`src/rtl/screen_vram_wr.sv`:
```
// screen_vram_wr
// Pixel packer and VRAM writer for the Z88 LCD. Each strobed character cell
// (one pixel byte, its attribute word and screen position) is decoded into
// 6 (lores) or 8 (hires) pixels and packed four pixels per 4-bit VRAM word.
//
// Ports
//   mck      master clock
//   rin      asynchronous active-high reset
//   lcdon    LCD enable; low clears the pipeline and blocks writes
//   pix_stb  one-cycle strobe qualifying pix/attr/slin/scol
//   pix      fetched pixel byte
//   attr     cell attribute word (13 hires, 12 reverse, 11 flash, 10 grey, 9 underline)
//   slin     screen pixel line 0..63
//   scol     character column; 0 marks the first cell of a line
//   vram_a   VRAM word address = slin*160 + x/4
//   vram_do  VRAM write data, bit 3 = leftmost pixel
//   vram_we  VRAM write enable, one cycle per word
//   ovf      sticky overflow, set when a strobe hits a busy stage 1
//
// Build option: define SCREEN_FLASH_EN to add the 5-bit frame counter that
// blanks attr[11] cells during the second half of a 32-frame period.
module screen_vram_wr (
    input  logic        mck,
    input  logic        rin,
    input  logic        lcdon,
    input  logic        pix_stb,
    input  logic [7:0]  pix,
    input  logic [13:0] attr,
    input  logic [5:0]  slin,
    input  logic [6:0]  scol,
    output logic [13:0] vram_a,
    output logic [3:0]  vram_do,
    output logic        vram_we,
    output logic        ovf
);
    localparam logic [9:0] LINE_PIXELS = 10'd640;

    // Stage 1: decoded cell, pixels left-aligned, unused low bits zero
    logic        s1_valid_reg;
    logic [7:0]  s1_px_reg;
    logic [3:0]  s1_cnt_reg;
    logic        s1_first_reg;
    logic [5:0]  s1_slin_reg;

    // Stage 2: pending accumulator, left-aligned at bit 10
    logic [10:0] acc_reg, acc_next;
    logic [3:0]  acc_cnt_reg, acc_cnt_next;
    logic [9:0]  x_reg, x_next;
    logic [5:0]  line_reg, line_next;

    logic [13:0] a_reg, a_next;
    logic [3:0]  do_reg, do_next;
    logic        we_reg, we_next;
    logic        ovf_reg;

    logic        accept;
    logic        s1_drain;
    logic [7:0]  cell_px;
    logic [3:0]  cell_cnt;
    logic        blank;

    assign accept = lcdon && pix_stb && !s1_valid_reg;

`ifdef SCREEN_FLASH_EN
    logic [4:0] frame_cnt_reg;
    logic [4:0] frame_now;
    logic       frame_bump;

    assign frame_bump = accept && (slin == 6'd0) && (scol == 7'd0);
    // The frame-start cell already belongs to the new frame.
    assign frame_now  = frame_bump ? frame_cnt_reg + 5'd1 : frame_cnt_reg;
    assign blank      = frame_now[4] && attr[11];

    always_ff @(posedge mck or posedge rin) begin
        if (rin) begin
            frame_cnt_reg <= 5'd0;
        end else if (frame_bump) begin
            frame_cnt_reg <= frame_now;
        end
    end

    logic unused_bits;
    assign unused_bits = ^{attr[10], attr[8:0]};
`else
    assign blank = 1'b0;

    logic unused_bits;
    assign unused_bits = ^{attr[11:10], attr[8:0]};
`endif

    // Cell decode: underline, then reverse, then flash blanking
    always_comb begin
        cell_px  = 8'h00;
        cell_cnt = 4'd6;
        if (attr[13]) begin
            cell_px  = pix;
            cell_cnt = 4'd8;
        end else if (attr[9] && (slin[2:0] == 3'd7)) begin
            cell_px  = 8'hFC;
        end else begin
            cell_px  = {pix[5:0], 2'b00};
        end
        if (attr[12]) begin
            cell_px = ~cell_px;
        end
        // Keep padding bits clear so they never OR into the accumulator.
        if (!attr[13]) begin
            cell_px = cell_px & 8'hFC;
        end
        if (blank) begin
            cell_px = 8'h00;
        end
    end

    // Stage 2: emit from the accumulator while it holds a full word,
    // otherwise merge stage 1 in and emit the first word of the merge.
    logic [3:0]  keep;
    logic [10:0] merged;
    logic [3:0]  merged_cnt;
    logic [10:0] src;
    logic [3:0]  src_cnt;
    logic [9:0]  x_cur;
    logic        take;

    always_comb begin
        keep         = s1_first_reg ? 4'd0 : acc_cnt_reg;
        merged       = (s1_first_reg ? 11'd0 : acc_reg) | ({s1_px_reg, 3'b000} >> keep);
        merged_cnt   = keep + s1_cnt_reg;
        src          = acc_reg;
        src_cnt      = acc_cnt_reg;
        x_cur        = x_reg;
        line_next    = line_reg;
        take         = 1'b0;
        s1_drain     = 1'b0;
        acc_next     = acc_reg;
        acc_cnt_next = acc_cnt_reg;
        x_next       = x_reg;
        a_next       = a_reg;
        do_next      = do_reg;
        we_next      = 1'b0;

        if (acc_cnt_reg >= 4'd4) begin
            take = 1'b1;
        end else if (s1_valid_reg) begin
            take      = 1'b1;
            s1_drain  = 1'b1;
            src       = merged;
            src_cnt   = merged_cnt;
            line_next = s1_slin_reg;
            if (s1_first_reg) begin
                x_cur = 10'd0;
            end
        end

        if (take) begin
            acc_next     = src << 4;
            acc_cnt_next = src_cnt - 4'd4;
            x_next       = x_cur;
            // Past the right edge the pixels are consumed but never written.
            if (x_cur < LINE_PIXELS) begin
                we_next = 1'b1;
                do_next = src[10:7];
                a_next  = {1'b0, line_next, 7'b0} + {3'b0, line_next, 5'b0}
                        + {6'b0, x_cur[9:2]};
                x_next  = x_cur + 10'd4;
            end
        end
    end

    always_ff @(posedge mck or posedge rin) begin
        if (rin) begin
            s1_valid_reg <= 1'b0;
            s1_px_reg    <= 8'h00;
            s1_cnt_reg   <= 4'd0;
            s1_first_reg <= 1'b0;
            s1_slin_reg  <= 6'd0;
            acc_reg      <= 11'd0;
            acc_cnt_reg  <= 4'd0;
            x_reg        <= 10'd0;
            line_reg     <= 6'd0;
            a_reg        <= 14'd0;
            do_reg       <= 4'd0;
            we_reg       <= 1'b0;
            ovf_reg      <= 1'b0;
        end else if (!lcdon) begin
            s1_valid_reg <= 1'b0;
            acc_reg      <= 11'd0;
            acc_cnt_reg  <= 4'd0;
            we_reg       <= 1'b0;
        end else begin
            // A strobe while stage 1 is occupied is lost, even if that cell
            // is being merged in this same cycle.
            if (pix_stb && s1_valid_reg) begin
                ovf_reg <= 1'b1;
            end
            if (s1_drain) begin
                s1_valid_reg <= 1'b0;
            end
            if (accept) begin
                s1_valid_reg <= 1'b1;
                s1_px_reg    <= cell_px;
                s1_cnt_reg   <= cell_cnt;
                s1_first_reg <= (scol == 7'd0);
                s1_slin_reg  <= slin;
            end
            acc_reg     <= acc_next;
            acc_cnt_reg <= acc_cnt_next;
            x_reg       <= x_next;
            line_reg    <= line_next;
            a_reg       <= a_next;
            do_reg      <= do_next;
            we_reg      <= we_next;
        end
    end

    assign vram_a  = a_reg;
    assign vram_do = do_reg;
    assign vram_we = we_reg;
    assign ovf     = ovf_reg;
endmodule

```
`config.mk`:
```
export PLATFORM = ihp-sg13g2
export DESIGN_NAME = screen_vram_wr
export DESIGN_NICKNAME = d
export VERILOG_FILES = /design/src/rtl/screen_vram_wr.sv
export SDC_FILE = /design/constraint.sdc
export NUM_CORES = 1
export LEC_CHECK = 0
export ABC_AREA = 1
export ABC_CLOCK_PERIOD_IN_PS = 1550
export BUFFER_PORTS_ARGS = -buffer_cell sg13g2_buf_2
export CAP_MARGIN = 20
export CORE_UTILIZATION = 42
export DETAILED_ROUTE_END_ITERATION = 10
export GPL_TIMING_DRIVEN = 0
export PLACE_DENSITY = 0.77
export SLEW_MARGIN = 5
export SYNTH_ARGS = -nofsm -noshare
export SYNTH_HDL_FRONTEND = slang
export SYNTH_SLANG_ARGS = --single-unit
```
`constraint.sdc`:
```
create_clock -name mck -period 1.55 [get_ports mck]
set_clock_uncertainty 0.05 [all_clocks]
set_input_delay 0.0775 -clock mck [delete_from_list [all_inputs] [get_ports mck]]
set_output_delay 0.0775 -clock mck [all_outputs]
set_load 0.03 [all_outputs]
```
`ihp-sg13g2_excerpts/config.mk`:
```
# Excerpt of ihp-sg13g2/config.mk
# A value set with ?= is a default, which the design's own settings replace.
export DONT_USE_CELLS += \
sg13g2_lgcp_1 \
sg13g2_sighold \
sg13g2_slgcp_1 \
sg13g2_dfrbp_2
export CORE_MARGIN ?= 17.5
export PLACE_DENSITY ?= 0.65
export MIN_ROUTING_LAYER    ?= Metal2
export MAX_ROUTING_LAYER    ?= Metal5
```
`ihp-sg13g2_excerpts/tech.lef`:
```
# Excerpt of ihp-sg13g2/lef/sg13g2_tech.lef
LAYER Metal2
  TYPE ROUTING ;
  DIRECTION VERTICAL ;
  PITCH 0.48 ;
  WIDTH 0.20 ;
END Metal2
LAYER Metal3
  TYPE ROUTING ;
  DIRECTION HORIZONTAL ;
  PITCH 0.42 ;
  WIDTH 0.20 ;
END Metal3
LAYER Metal4
  TYPE ROUTING ;
  DIRECTION VERTICAL ;
  PITCH 0.48 ;
  WIDTH 0.20 ;
END Metal4
LAYER Metal5
  TYPE ROUTING ;
  DIRECTION HORIZONTAL ;
  PITCH 0.42 ;
  WIDTH 0.20 ;
END Metal5
# Excerpt of ihp-sg13g2/lef/sg13g2_stdcell.lef
SITE CoreSite
  CLASS CORE ;
  SIZE 0.48 BY 3.78 ;
END CoreSite
```
`ihp-sg13g2_excerpts/setRC.tcl`:
```
# Excerpt of ihp-sg13g2/setRC.tcl
# kohm/um and pF/um, for estimates until the routed wires are extracted.
set_layer_rc -layer Metal2 -resistance 2.53519E-03 -capacitance 1.69121E-04
set_layer_rc -layer Metal3 -resistance 1.54329E-03 -capacitance 1.82832E-04
set_layer_rc -layer Metal4 -resistance 6.31424E-04 -capacitance 1.66454E-04
set_layer_rc -layer Metal5 -resistance 6.84051E-04 -capacitance 8.57431E-05
set_wire_rc -signal -resistance 2.07259E-03 -capacitance 1.73072E-04
set_wire_rc -clock -resistance 2.48603E-03 -capacitance 1.44812E-04
```
`ihp-sg13g2_excerpts/cells.lib`:
```
/* An excerpt, not the whole library; the values are those that the flow read. Cells: for some kinds
   of gate, the type with the most total area after synthesis of run 1. It also covers part of the
   worst setup path after synthesis of run 1. Some of that path's arcs have their delay table, with
   only the index points near the path's slews and loads. Where several tables fit an arc's edges,
   the slowest sets its delay; tables that set no delay on this path are left out. Everything else
   is left out. */
/* ihp-sg13g2/lib/sg13g2_stdcell_typ_1p20V_25C.lib */
library (sg13g2_stdcell_typ_1p20V_25C) {
  delay_model : table_lookup;
  capacitive_load_unit (1,pf);
  leakage_power_unit : "1pW";
  time_unit : "1ns";
  voltage_unit : "1V";
  input_threshold_pct_fall : 50;
  input_threshold_pct_rise : 50;
  nom_temperature : 25;
  nom_voltage : 1.2;
  output_threshold_pct_fall : 50;
  output_threshold_pct_rise : 50;
  slew_lower_threshold_pct_fall : 20;
  slew_lower_threshold_pct_rise : 20;
  slew_upper_threshold_pct_fall : 80;
  slew_upper_threshold_pct_rise : 80;
  operating_conditions (sg13g2_stdcell_typ_1p20V_25C) {
    process : 1;
    temperature : 25;
    voltage : 1.2;
  }
  lu_table_template (TIMING_DELAY_7x7ds1) {
    variable_1 : input_net_transition;
    variable_2 : total_output_net_capacitance;
  }
  cell (sg13g2_buf_4) {
    area : 14.5152;
    pin (X) {
      direction : "output";
      function : "A";
      max_capacitance : 1.2;
      timing () {
        related_pin : "A";
        timing_sense : positive_unate;
        timing_type : combinational;
        cell_fall (TIMING_DELAY_7x7ds1) {
          index_1 ("0.0186, 0.0966, 0.174, 0.3294");
          index_2 ("0.001, 0.0936, 0.156");
          values ( \
            "0.0624446, 0.126646, 0.162059", \
            "0.0998451, 0.165055, 0.200625", \
            "0.124525, 0.191821, 0.227359", \
            "0.159644, 0.231784, 0.267445" \
          );
        }
      }
    }
    pin (A) {
      direction : "input";
      capacitance : 0.00370215;
      rise_capacitance : 0.0038592;
      fall_capacitance : 0.00354511;
    }
  }
  cell (sg13g2_dfrbpq_1) {
    area : 48.9888;
    cell_leakage_power : 510.516;
    pin (Q) {
      direction : "output";
      function : "IQ";
      max_capacitance : 0.3;
    }
    pin (CLK) {
      direction : "input";
      capacitance : 0.00276968;
      rise_capacitance : 0.00296935;
      fall_capacitance : 0.00253673;
    }
    pin (D) {
      direction : "input";
      capacitance : 0.00141962;
      rise_capacitance : 0.00140953;
      fall_capacitance : 0.00142972;
    }
    pin (RESET_B) {
      direction : "input";
      capacitance : 0.00508666;
      rise_capacitance : 0.00509659;
      fall_capacitance : 0.00507838;
    }
    ff (IQ,IQN) {
      clear : "RESET_B'";
      clocked_on : "CLK";
      next_state : "D";
    }
  }
  cell (sg13g2_inv_2) {
    area : 7.2576;
    pin (Y) {
      direction : "output";
      function : "!(A)";
      max_capacitance : 0.6;
      timing () {
        related_pin : "A";
        timing_sense : negative_unate;
        timing_type : combinational;
        cell_rise (TIMING_DELAY_7x7ds1) {
          index_1 ("0.0186, 0.0966");
          index_2 ("0.001, 0.0468");
          values ( \
            "0.0178818, 0.0843021", \
            "0.0336635, 0.126716" \
          );
        }
      }
    }
    pin (A) {
      direction : "input";
      capacitance : 0.00567488;
      rise_capacitance : 0.0057764;
      fall_capacitance : 0.00557335;
    }
  }
  cell (sg13g2_nand2_1) {
    area : 7.2576;
    cell_leakage_power : 81.2456;
    pin (Y) {
      direction : "output";
      function : "!(A*B)";
      max_capacitance : 0.3;
    }
    pin (A) {
      direction : "input";
      capacitance : 0.00288593;
      rise_capacitance : 0.00292764;
      fall_capacitance : 0.00284422;
    }
    pin (B) {
      direction : "input";
      capacitance : 0.00297812;
      rise_capacitance : 0.00309603;
      fall_capacitance : 0.0028602;
    }
  }
  cell (sg13g2_nand3_1) {
    area : 9.072;
    pin (Y) {
      direction : "output";
      function : "!(A*B*C)";
      max_capacitance : 0.3;
      timing () {
        related_pin : "A";
        timing_sense : negative_unate;
        timing_type : combinational;
        cell_rise (TIMING_DELAY_7x7ds1) {
          index_1 ("0.0186, 0.0966, 0.174");
          index_2 ("0.001, 0.0234, 0.039");
          values ( \
            "0.0256186, 0.0893872, 0.132626", \
            "0.0492942, 0.132368, 0.176997", \
            "0.0610425, 0.166523, 0.216295" \
          );
        }
      }
    }
    pin (A) {
      direction : "input";
      capacitance : 0.00287977;
      rise_capacitance : 0.00291574;
      fall_capacitance : 0.0028438;
    }
    pin (B) {
      direction : "input";
      capacitance : 0.00300949;
      rise_capacitance : 0.00311491;
      fall_capacitance : 0.00290407;
    }
    pin (C) {
      direction : "input";
      capacitance : 0.00297917;
      rise_capacitance : 0.00310025;
      fall_capacitance : 0.00285809;
    }
  }
  cell (sg13g2_o21ai_1) {
    area : 9.072;
    cell_leakage_power : 126.64;
    pin (Y) {
      direction : "output";
      function : "!((A1+A2)*B1)";
      max_capacitance : 0.3;
    }
    pin (A1) {
      direction : "input";
      capacitance : 0.00337155;
      rise_capacitance : 0.00346418;
      fall_capacitance : 0.00327892;
    }
    pin (A2) {
      direction : "input";
      capacitance : 0.0033406;
      rise_capacitance : 0.00352754;
      fall_capacitance : 0.00315366;
    }
    pin (B1) {
      direction : "input";
      capacitance : 0.00320963;
      rise_capacitance : 0.00329962;
      fall_capacitance : 0.00311964;
    }
  }
  cell (sg13g2_xnor2_1) {
    area : 14.5152;
    pin (Y) {
      direction : "output";
      function : "!(A^B)";
      max_capacitance : 0.3;
      timing () {
        related_pin : "A";
        timing_sense : positive_unate;
        timing_type : combinational;
        when : "B";
        cell_rise (TIMING_DELAY_7x7ds1) {
          index_1 ("0.0966, 0.174, 0.3294");
          index_2 ("0.001, 0.0234");
          values ( \
            "0.10391, 0.172873", \
            "0.125105, 0.195179", \
            "0.155739, 0.228027" \
          );
        }
      }
    }
    pin (A) {
      direction : "input";
      capacitance : 0.00562179;
      rise_capacitance : 0.00565498;
      fall_capacitance : 0.0055886;
    }
    pin (B) {
      direction : "input";
      capacitance : 0.00508831;
      rise_capacitance : 0.00510961;
      fall_capacitance : 0.00506701;
    }
  }
}
```
-- Yosys cells after proc, flatten, opt, wreduce, memory -nomap -nowiden
Cells that the tools add are included.
- flip-flop bits (word level): 71
- input port bits: 39
- output and inout port bits: 20
- add/subtract/negate cells: 5
- order comparisons: 2
- eq/ne operators: 3
- shift operators: 1
- muxes and demuxes: 30
- bitwise operators: 2
- reduce and logical (&&, ||, !) cells: 10
- operators by type and width (kind ; count):
    $mux W11 ; 5
    $mux W10 ; 4
    $mux W4 ; 6
    $mux W8 ; 3
    $add A13 B11 Y14 ; 1
    $add A14 B8 Y14 ; 1
    $mux W6 ; 2
    $or A11 B11 Y11 ; 1
    $shr A11 B4 Y11 ; 1
    $add A10 B3 Y10 const B ; 1
    $lt A10 B10 Y1 const B ; 1
    $mux W1 ; 9
    $not A8 Y8 ; 1
    $logic_not A7 Y1 ; 1
    $reduce_and A2 Y1 ; 3
    $add A4 B4 Y4 ; 1
    $ge A4 B3 Y1 const B ; 1
    $logic_and A1 B1 Y1 ; 4
    $sub A4 B3 Y4 const B ; 1
    $eq A3 B3 Y1 const B ; 1
    $ne A3 B1 Y1 const B ; 1
    $reduce_and A3 Y1 ; 1
    $mux W2 ; 1
    $ne A2 B1 Y1 const B ; 1
    $logic_not A1 Y1 ; 1

-- Logic depth before layout (Yosys ltp)
Gate-level depths: netlist of run 1.
- depth after elaboration: 7
- mapped depth: 18
- gate-level depth less buffers: 18

-- Least setup slack after synthesis of run 1
Ideal clock, no wire load.
- path type: register to register
- start: register acc_cnt_reg[2]
- end: register a_reg[12], in the netlist vram_a[12]
- setup time: 0.120 ns
- arrival time: 1.429 ns
- data required time: 1.380 ns
- setup slack: -0.049 ns
- cell stages (with the launch flop): 16
- path through: dfrbpq_1 -> inv_2 -> nand3_1 -> buf_4 -> o21ai_1 -> xnor2_1 -> xnor2_1 -> nand2_1 -> nand2_2 -> nand2_2 -> nand2_2 -> nand3_1 -> nand2_1 -> nand2_2 -> nand3_1 -> nand2_1
- cells in the longest elaborated chain, start to end: 4
- elaborated cells between the ends (all ways): 8
- those cells by class: 2 x add/sub; 2 x order compare; 3 x mux; 1 x reduce/logical
- RTL lines (what ; line ; RTL):
    from (decl) ; 47 ; logic [3:0] acc_cnt_reg, acc_cnt_next;
    from (signal assigned) ; 207 ; acc_cnt_reg <= acc_cnt_next;
    $ge A4 B3 Y1 * ; 142 ; if (acc_cnt_reg >= 4'd4) begin
    $mux W6 or $mux W10 (tied branches) ; 142 ;
    $add A13 B11 Y14 or $lt A10 B10 Y1 (tied branches) ; 163, 160 ;
    $add A14 B8 Y14 or $reduce_and A3 Y1 (tied branches) ; n/a ;
    to (signal assigned) ; 210 ; a_reg <= a_next;
    to (decl) ; 51 ; logic [13:0] a_reg, a_next;
Mark *: on every way between the ends. The rest lies on a longest branch, timed or not.
A chain may end at the register's enable or synchronous reset.

-- Final worst setup path of run 1
Same ends and word-level chain as after synthesis.

-- The excerpt's cells in the synthesized netlist of run 1
- instances and area (library cell ; count ; area (um^2)):
    dfrbpq_1 ; 63 ; 3086.3
    nand2_1 ; 62 ; 450.0
    o21ai_1 ; 47 ; 426.4
    xnor2_1 ; 23 ; 333.8
    nand3_1 ; 19 ; 172.4
    inv_2 ; 3 ; 21.8
    buf_4 ; 1 ; 14.5
    types not in the excerpt (19) ; 207 ; 1708.9
    total ; 425 ; 6214.1

-- Slew, load and delay along the worst setup path after synthesis of run 1
Ideal clock, no wire load.
- path type: register to register
- launch clock arrival: 0.0000 ns
- arc by arc (library cell ; timing arc ; transitions ; slew at the input (ns) ; load (pF) ; arc delay (ns) ; output arrival (ns)):
    dfrbpq_1 ; CLK to Q ; rise to fall ; 0.0000 ; 0.0200 ; 0.1919 ; 0.1919
    inv_2 ; A to Y ; fall to rise ; 0.0690 ; 0.0092 ; 0.0431 ; 0.2350
    nand3_1 ; B to Y ; rise to fall ; 0.0353 ; 0.0149 ; 0.1441 ; 0.3791
    buf_4 ; A to X ; fall to fall ; 0.1460 ; 0.0292 ; 0.1359 ; 0.5150
    o21ai_1 ; A2 to Y ; fall to rise ; 0.0412 ; 0.0140 ; 0.1599 ; 0.6749
    xnor2_1 ; B to Y ; rise to rise ; 0.1736 ; 0.0088 ; 0.1478 ; 0.8227
    xnor2_1 ; A to Y ; rise to rise ; 0.1239 ; 0.0080 ; 0.1332 ; 0.9559
    nand2_1 ; A to Y ; rise to fall ; 0.1047 ; 0.0055 ; 0.0774 ; 1.0332
    nand2_2 ; A to Y ; fall to rise ; 0.0582 ; 0.0108 ; 0.0466 ; 1.0799
    nand2_2 ; A to Y ; rise to fall ; 0.0421 ; 0.0086 ; 0.0519 ; 1.1318
    nand2_2 ; A to Y ; fall to rise ; 0.0505 ; 0.0080 ; 0.0397 ; 1.1715
    nand3_1 ; A to Y ; rise to fall ; 0.0324 ; 0.0057 ; 0.0774 ; 1.2489
    nand2_1 ; A to Y ; fall to rise ; 0.0802 ; 0.0057 ; 0.0563 ; 1.3052
    nand2_2 ; A to Y ; rise to fall ; 0.0452 ; 0.0059 ; 0.0464 ; 1.3516
    nand3_1 ; A to Y ; fall to rise ; 0.0350 ; 0.0029 ; 0.0364 ; 1.3880
    nand2_1 ; A to Y ; rise to fall ; 0.0477 ; 0.0014 ; 0.0406 ; 1.4286
- arrival time: 1.4286 ns
- data required time: 1.3798 ns
- setup slack: -0.0488 ns

==> impl_metrics.yaml, run 1 <==
global_route:
  antenna_found_initial: 0
  grt_pass1_wl_um: 20100
  grt_pass1_vias: 3316
  gr-total-overflow: 0
  grt_usage_pct: 7.224
  grt_max_degree: 17
cells_and_area:
  multi_input_area_um2: 2823
  antenna_cells: 0
  area_growth_syn_to_layout_pct: 30.48
  drive_gt1_share_pct: 21.49
  largest_register_ff_count: 14
  num-fill-cells: 787
  fin_nets: 617
  fin_cells: 577
  seq_area_um2: 3092
  final_area_um2: 8109
power:
  p_total_uw: 7058
  switchingPower_uw: 2181
  clockPowerShare_pct: 17.4
  power_leakage_uw: 0.4308
  vdd_drop_max_mv: 17.46
  p_comb_share_pct: 38.0
  switching_share_pct: 30.91
  powerDensity_nw_per_um2: 870.4
  pwr-share-seq_pct: 44.7
  p_int_uw: 4876
placement:
  place_congestion: 0.5378
  dpl.cell_count: 497
  dpl.hpwl_um: 9073
  place_area_um2: 6824
  numPortBuffers: 47
routing:
  avgViaCountPerCell: 5.839
  drtIter0Drc: 243
  firstDrtPassIters: 4
  wl_per_cell_um: 22.42
  wl_metal4_um: 716
  vias: 3369
  routed-wl-metal3_um: 5511
  finalWirelength_um: 12940
  ant_nets: 0
  wl_metal2_um: 6709
  drc_errors: 0
cts:
  cts_made_buffers: 17
  clock_sinks: 63
  cts_tree: "built"
  cts_buffer_depth: 2
  root_buffer: "buf_4"
  clk-insertion-delay-late_ns: 0.34
  htreeDepth: 4
  clk_pin_slew_ns: 0.03
floorplanning:
  die_x_um: 156.6
  ios: 59
  die_y_um: 156.6
  initial_utilization_pct: 43.84
  die-area_um2: 24540
  rows: 31
  core-area_um2: 14170
  n_tap_cell: 0
synthesis:
  synth_most_common_cell: "dfrbpq_1"
  netlist_top_cells_count: "dfrbpq_1 (63), nand2_1 (62), inv_1 (54)"
  synth_nets: 464
  syn_inst: 425
  seq_area_frac_synth_pct: 49.67
  yosys.area.top_type: "dfrbpq_1"
  ys_ff_latch: 63
  synth_top_area_share_pct: 49.67
  synthTopCellsByArea: "dfrbpq_1 (50%), nand2_1 (7.2%), o21ai_1 (6.9%)"
  syn-cell-area_um2: 6214
  ys.flop_type: "dfrbpq_1"
  ys_warn_count: 1
  postSynthAreaPerCell_um2: 14.62
  ys_types: 26
setup_path:
  cp-start-kind: "flop"
  required_ns: 1.72
  critPathMaxFanout: 8
  arrival_ns: 1.86
  crit_path_end_kind: "flop"
  critPathKind: "flop to flop"
sta:
  hold_slack_ns: 0.06940
  tightest_slew_ns: 0.3491
  drv_fanout: 1
  fmax_ghz: 0.5908
  finalSetupViolations: 4
  relSlewSlack_pct: 86.08
  post-route-period-util_pct: 109.2
  rsz0062_at_grt: "true"
  finalMaxSlewViolations: 0
  final.setup.worst_slack_ns: -0.1427
  finalHoldViolations: 0
  post-route-min-period_ns: 1.693
status:
  outcome: "finished with violations"
  failed_checks: "fanout limit, setup timing"
min_path:
  hold_class: "input port to flop"
flow_run:
  cap_violations: 0
final timing paths:
check | from | to | slack (ns) | cells past startpoint
hold reg to reg | ovf$_DFFE_PP0P_ | ovf$_DFFE_PP0P_ | 0.23 | 1
min in group asynchronous | rin | line_reg[5]$_DFFE_PP0P_ | 0.10 | 3
setup reg to reg | acc_cnt_reg[2]$_DFFE_PP0P_ | vram_a[12]$_DFFE_PP0P_ | -0.14 | 18
max in group asynchronous | rin | s1_slin_reg[3]$_DFFE_PP0P_ | 0.78 | 5
hold / removal | attr[12] | s1_px_reg[3]$_DFFE_PP0P_ | 0.07 | 4
setup / recovery | acc_cnt_reg[2]$_DFFE_PP0P_ | vram_a[12]$_DFFE_PP0P_ | -0.14 | 18
worst max-delay path: stages (launching register included):
cell	delay [ns]
dfrbpq_2	0.19
buf_2	0.09
nor3_2	0.16
buf_8	0.12
nand2b_1	0.05
nand2_1	0.08
nand2_2	0.08
nand3_1	0.06
nand2_2	0.07
nor2_2	0.08
nand2_1	0.07
nand2_2	0.05
nand2_2	0.06
nand2_2	0.04
nand3_1	0.09
nand2_1	0.07
nand2_2	0.06
nand3_1	0.04
nand2_1	0.05
through the flow:
stage	TNS (ns)	setup slack, ns	utilization, %
floorplan	-0.08044	-0.04219	-
global placement	-22.95	-0.3227	46.86
detailed placement	-8.077	-0.5403	48.14
CTS	-0.4197	-0.1374	55.31
global route	-1.577	-0.3052	57.21
finish	-0.5219	-0.1427	57.21
area by class of cell:
| type | instances | share of cell area (%) |
|---|---|---|
| clock inverters | 1 | 0.06713 |
| inverters | 57 | 4.073 |
| flip-flops and latches | 63 | 38.13 |
| multi-input cells | 294 | 34.82 |
| repair buffers | 134 | 16.83 |
| clock buffers | 17 | 4.833 |
| plain buffers | 11 | 1.253 |
cells in the final DEF (no fill, tap or decap), drive strengths merged:
cell and instances:
inv 58, nor2 54, xor2 2, a221oi 1, nand3 19, nand2b 3, xnor2 23, nor4 2
nand2 66, mux2 6, nand4 2, nand3b 7, nor3 9, dlygate4sd3 22, a21oi 37, a22oi 6
a21o 3, and2 3, nor2b 4, dfrbpq 63, buf 140, o21ai 47
timing repair:
action	CTS	global route
cloned	0	0
gates resized for setup	29	34
hold endpoints to repair	20	0
hold buffers	22	0
setup buffers	18	23
pin swaps	5	16
endpoints found under the setup margin	31	29
power by group through the flow:
stage | Sequential (uW) | Clock [uW] | Combinational (uW)
2_1_floorplan | 3340 | 0 | 1400
3_3_place_gp | 3160 | 0 | 2060
3_5_place_dp | 3170 | 0 | 2170
4_1_cts | 3150 | 1250 | 2420
5_1_grt | 3190 | 1330 | 2980
6_report | 3150 | 1230 | 2680
layer usage:
layer   global-route usage (%)  share of wire [%]  vias to the layer above
Metal1                       -                  -                     1751
Metal2                   18.01                 52                     1503
Metal3                   11.40                 43                      115
Metal4                  0.2232                5.5                        0
Metal5                       0                  0                        -
logic make-up after synthesis:
logic type,count (synthesis),synth area share [%]
buffers and inverters,68,6.482
AOI/OAI and AO/OA,94,14.16
DFF,63,49.67
xor gates and xnor gates,25,5.840
muxes,6,1.752
and+or+nand+nor,169,22.10
Note: power is estimated with default switching activity, not from simulation.
==> inputs of run 2 (changes only) <==
Settings changed: CELL_PAD_IN_SITES_DETAIL_PLACEMENT from default to 0, CELL_PAD_IN_SITES_GLOBAL_PLACEMENT from default to 1, CORE_ASPECT_RATIO from default to 2, CORE_UTILIZATION 42 to 40, PLACE_DENSITY 0.77 to 0.9.
==> impl_metrics.yaml, run 2 (synthesized netlist as in run 1, its figures left out) <==
floorplanning:
  initial_utilization_pct: 40.69
  die_x_um: 123.1
  core-area_um2: 15270
  ios: 59
  die_y_um: 211.3
  die-area_um2: 26010
  n_tap_cell: 0
  rows: 46
setup_path:
  cp-start-kind: "flop"
  arrival_ns: 1.82
  crit_path_end_kind: "flop"
  critPathMaxFanout: 8
  crit_start: "acc_cnt_reg[2]$_DFFE_PP0P_"
  r2r_start: "acc_cnt_reg[2]$_DFFE_PP0P_"
  critPathKind: "flop to flop"
  r2r_setup_slack_ns: -0.14
  required_ns: 1.67
cts:
  root_buffer: "buf_8"
  clk-insertion-delay-late_ns: 0.29
  cts_made_buffers: 17
  cts_buffer_depth: 2
  htreeDepth: 4
  cts_tree: "built"
  clk_pin_slew_ns: 0.03
  clock_sinks: 63
sta:
  finalHoldViolations: 0
  drv_fanout: 1
  finalMaxSlewViolations: 0
  final.setup.worst_slack_ns: -0.1442
  tightest_slew_ns: 0.4117
  fmax_ghz: 0.5902
  finalSetupViolations: 6
  finalSetupTns_ns: -0.4889
  post-route-min-period_ns: 1.694
  post-route-period-util_pct: 109.3
  rsz0062_at_grt: "true"
  relSlewSlack_pct: 83.58
routing:
  drc_errors: 0
  avgViaCountPerCell: 5.902
  vias: 3388
  drtIter0Drc: 242
  ant_nets: 0
  finalWirelength_um: 13460
  wl_per_cell_um: 23.44
  firstDrtPassIters: 4
cells_and_area:
  num-fill-cells: 847
  drive_gt1_share_pct: 23.17
  layout_commonest_cell: "dfrbpq_1"
  post-route-util_pct: 56.18
  multi_input_area_um2: 2852
  layout_common_cells: "dfrbpq_1 (60), buf_2 (56), buf_1 (55), nand2_1 (55), inv_1 (48)"
  fin_nets: 614
  antenna_cells: 0
  largest_register_ff_count: 14
  area_growth_syn_to_layout_pct: 38.07
  seq_area_um2: 3092
power:
  p_total_uw: 8022
  powerDensity_nw_per_um2: 935.0
  vdd_drop_max_mv: 8.476
  power_leakage_uw: 0.4827
global_route:
  antenna_found_initial: 0
  grt_usage_pct: 7.309
  grt_pass1_wl_um: 20940
  gr-total-overflow: 0
  grt_max_degree: 17
  grt_pass1_vias: 3288
status:
  failed_checks: "fanout limit, setup timing"
  outcome: "finished with violations"
flow_run:
  cap_violations: 0
placement:
  place_congestion: 0.5203
  numPortBuffers: 47
  dpl.hpwl_um: 9782
min_path:
  min_from: "pix[4]"
  hold_class: "input port to flop"
run 2: cell type report:
cell class	count	area share [%]
buffer	10	1.523
clock buffer	17	8.733
clock inverter	1	0.06344
inverter	57	3.912
multi-input combinational	294	33.24
sequential	63	36.03
timing repair buffer	132	16.49
run 2: metrics by stage:
| stage | setup WS (ns) | area [um2] | hold slack, ns | std cells |
|---|---|---|---|---|
| floorplan | -0.04219 | 6216 | 0.1337 | 425 |
| detailed placement | -0.6956 | 6824 | 0.2088 | 497 |
| global placement | -0.3362 | 6643 | 0.2042 | 472 |
| global route | -0.2570 | 8580 | 0.02746 | 574 |
| finish | -0.1442 | 8580 | 0.01924 | 574 |
| CTS | -0.1607 | 8230 | 0.003243 | 557 |
run 2: final timing paths:
path / depth (start not counted) / to
hold / removal: 4 / s1_px_reg[4]$_DFFE_PP0P_
max in group asynchronous: 5 / line_reg[4]$_DFFE_PP0P_
min in group asynchronous: 3 / vram_do[3]$_DFFE_PP0P_
setup / recovery: 16 / vram_a[12]$_DFFE_PP0P_
hold reg to reg: 1 / ovf$_DFFE_PP0P_
setup reg to reg: 16 / vram_a[12]$_DFFE_PP0P_
run 2: repair_timing:
item	4_1_cts	5_1_grt
setup endpoints to repair	36	31
resized for setup	38	42
hold endpoints to repair	14	0
gates cloned	0	0
pin swaps	9	21
setup buffers	31	23
hold buffers	18	0
run 2: metal layers:
layer   global-route usage, %  routed length, um  up-vias
Metal5                      0                  0        -
Metal2                  21.68               7798     1520
Metal3                  8.934               4717      126
Metal4                 0.3774                939        0
Metal1                      -                  -     1742
run 2: critical path, cell delays in order (launching register included):
cell	delay, ns
dfrbpq_2	0.21
buf_8	0.09
nor3_2	0.14
buf_8	0.12
buf_1	0.07
o21ai_1	0.12
xnor2_1	0.13
xnor2_1	0.12
nand2_1	0.08
nand2_2	0.05
nand2_2	0.06
nand2_2	0.05
nand3_1	0.09
nand2_1	0.07
nand2_2	0.06
nand3_1	0.05
nand2_1	0.05
run 2: power by group:
part,internal (uW),switching [uW]
combinational,1200,1570
clock,1540,562
sequential,2960,190
total,5700,2320
==> inputs of run 3 (changes only) <==
Settings changed: SETUP_SLACK_MARGIN from default to 0.4.
==> impl_metrics.yaml, run 3 (synthesized netlist as in run 1, its figures left out) <==
routing:
  ant_nets: 0
  firstDrtPassIters: 4
  vias: 3814
  avgViaCountPerCell: 6.006
  wl_per_cell_um: 24.77
  drtIter0Drc: 278
  drc_errors: 0
  finalWirelength_um: 15730
cells_and_area:
  num-fill-cells: 766
  fin_nets: 662
  layout_commonest_cell: "buf_1"
  area_growth_syn_to_layout_pct: 52.55
  drive_gt1_share_pct: 28.50
  final_area_um2: 9480
  layout_common_cells: "buf_1 (88), buf_2 (68), dfrbpq_1 (59)"
  largest_register_ff_count: 14
  antenna_cells: 0
global_route:
  antenna_found_initial: 0
  grt_pass1_vias: 3407
  grt_pass1_wl_um: 22490
  grt_max_degree: 17
  grt_usage_pct: 7.838
  gr-total-overflow: 0
placement:
  place_area_um2: 6846
  dpl.hpwl_um: 9928
  place_congestion: 0.5207
  numPortBuffers: 47
sta:
  post-route-min-period_ns: 1.881
  finalHoldViolations: 0
  fmax_ghz: 0.5318
  finalSetupTns_ns: -3.048
  rsz0062_at_grt: "true"
  drv_fanout: 1
  final.setup.worst_slack_ns: -0.3305
  tightest_slew_ns: 0.2624
  post-route-period-util_pct: 121.3
  finalSetupViolations: 25
  relSlewSlack_pct: 89.54
  finalMaxSlewViolations: 0
setup_path:
  crit_path_end_kind: "flop"
  crit_path_end: "vram_a[8]$_DFFE_PP0P_"
  critPathMaxFanout: 5
  crit_start: "acc_cnt_reg[2]$_DFFE_PP0P_"
  cp_cell_sequence: "inv_4 > nand3_1 > buf_2 > buf_1 > nand2_1 > nand2_1 > nor2_1 > a21oi_2 > xnor2_1 > buf_1 > buf_1 > buf_1 > buf_1 > buf_1 > buf_1 > xnor2_1 > a21oi_1"
  r2r_setup_slack_ns: -0.33
  r2r_start: "acc_cnt_reg[2]$_DFFE_PP0P_"
  required_ns: 1.67
  reg2reg_to: "vram_a[8]$_DFFE_PP0P_"
  cp_slowest_cell: "dfrbpq_2"
  crit_top_cell: "buf_1"
  critPathKind: "flop to flop"
  reg2reg_depth: 17
  cp-start-kind: "flop"
  arrival_ns: 2.00
  slowest_delay_ns: 0.20
floorplanning:
  initial_utilization_pct: 40.69
  die_y_um: 211.3
  core-area_um2: 15270
  die-area_um2: 26010
  ios: 59
  n_tap_cell: 0
  die_x_um: 123.1
  rows: 46
min_path:
  hold_path_depth: 4
  hold_class: "input port to flop"
status:
  outcome: "finished with violations"
  failed_checks: "fanout limit, setup timing"
cts:
  clk-insertion-delay-late_ns: 0.30
  cts_made_buffers: 17
  clk_pin_slew_ns: 0.03
  clock_sinks: 63
  cts_buffer_depth: 2
  root_buffer: "buf_8"
  htreeDepth: 4
  cts_tree: "built"
flow_run:
  cap_violations: 0
power:
  powerDensity_nw_per_um2: 911.3
  power_leakage_uw: 0.4505
  vdd_drop_max_mv: 6.375
run 3: per-stage QoR:
step,setup WS (ns),hold slack [ns],instances,total power [uW],util (%)
finish,-0.3305,0.01676,635,8640,62.07
global route,-0.4911,0.008100,635,9065,62.07
CTS,-0.1594,0.0005282,600,8234,58.37
detailed placement,-0.6368,0.2089,497,5362,44.82
global placement,-0.3068,0.2047,472,5242,43.63
floorplan,-0.02272,0.1337,425,4746,-
run 3: final cells by class:
| cell class | instances | area (um2) | area share, % |
|---|---|---|---|
| timing repair buffer | 179 | 2032 | 21.44 |
| multi-input combinational | 294 | 2943 | 31.04 |
| clock inverter | 1 | 5.443 | 0.05742 |
| clock buffer | 30 | 843.7 | 8.900 |
| inverter | 57 | 339.3 | 3.579 |
| sequential | 63 | 3094 | 32.63 |
| buffer | 11 | 223.2 | 2.354 |
run 3: layer usage:
metal	vias up	track usage [%]	wire, um
Metal1	1855	-	-
Metal2	1752	24.37	9085
Metal3	202	8.948	5116
Metal4	5	0.1258	1498
Metal5	-	0	32
run 3: what timing repair did:
item | in CTS | in global routing
gates resized for setup | 89 | 47
setup buffers | 51 | 35
hold buffers | 21 | 0
cloned | 0 | 0
pin swaps | 14 | 27
endpoints found under the hold margin | 16 | 0
endpoints found under the setup margin | 54 | 54
run 3: worst min-delay path by stage:
stage,endpoint,startpoint
6_report,s1_px_reg[5]$_DFFE_PP0P_,pix[5]
5_1_grt,s1_px_reg[5]$_DFFE_PP0P_,pix[5]
4_1_cts,s1_px_reg[3]$_DFFE_PP0P_,pix[3]
3_5_place_dp,s1_slin_reg[4]$_DFFE_PP0P_,slin[4]
3_3_place_gp,s1_slin_reg[4]$_DFFE_PP0P_,slin[4]
2_1_floorplan,ovf$_DFFE_PP0P_,lcdon
run 3: worst max-delay path, delay by kind of cell (launching register included):
family / cells / cell delay, ns
AOI/OAI and AO/OA: 2 / 0.14
and+or+nand+nor: 4 / 0.48
DFF: 1 / 0.20
xor gates and xnor gates: 2 / 0.21
buffers and inverters: 9 / 0.68
run 3: power by group:
part	total (uW)	internal (uW)	switching (uW)
logic	3220	1460	1760
registers	3170	2960	209
clock network	2240	1640	606
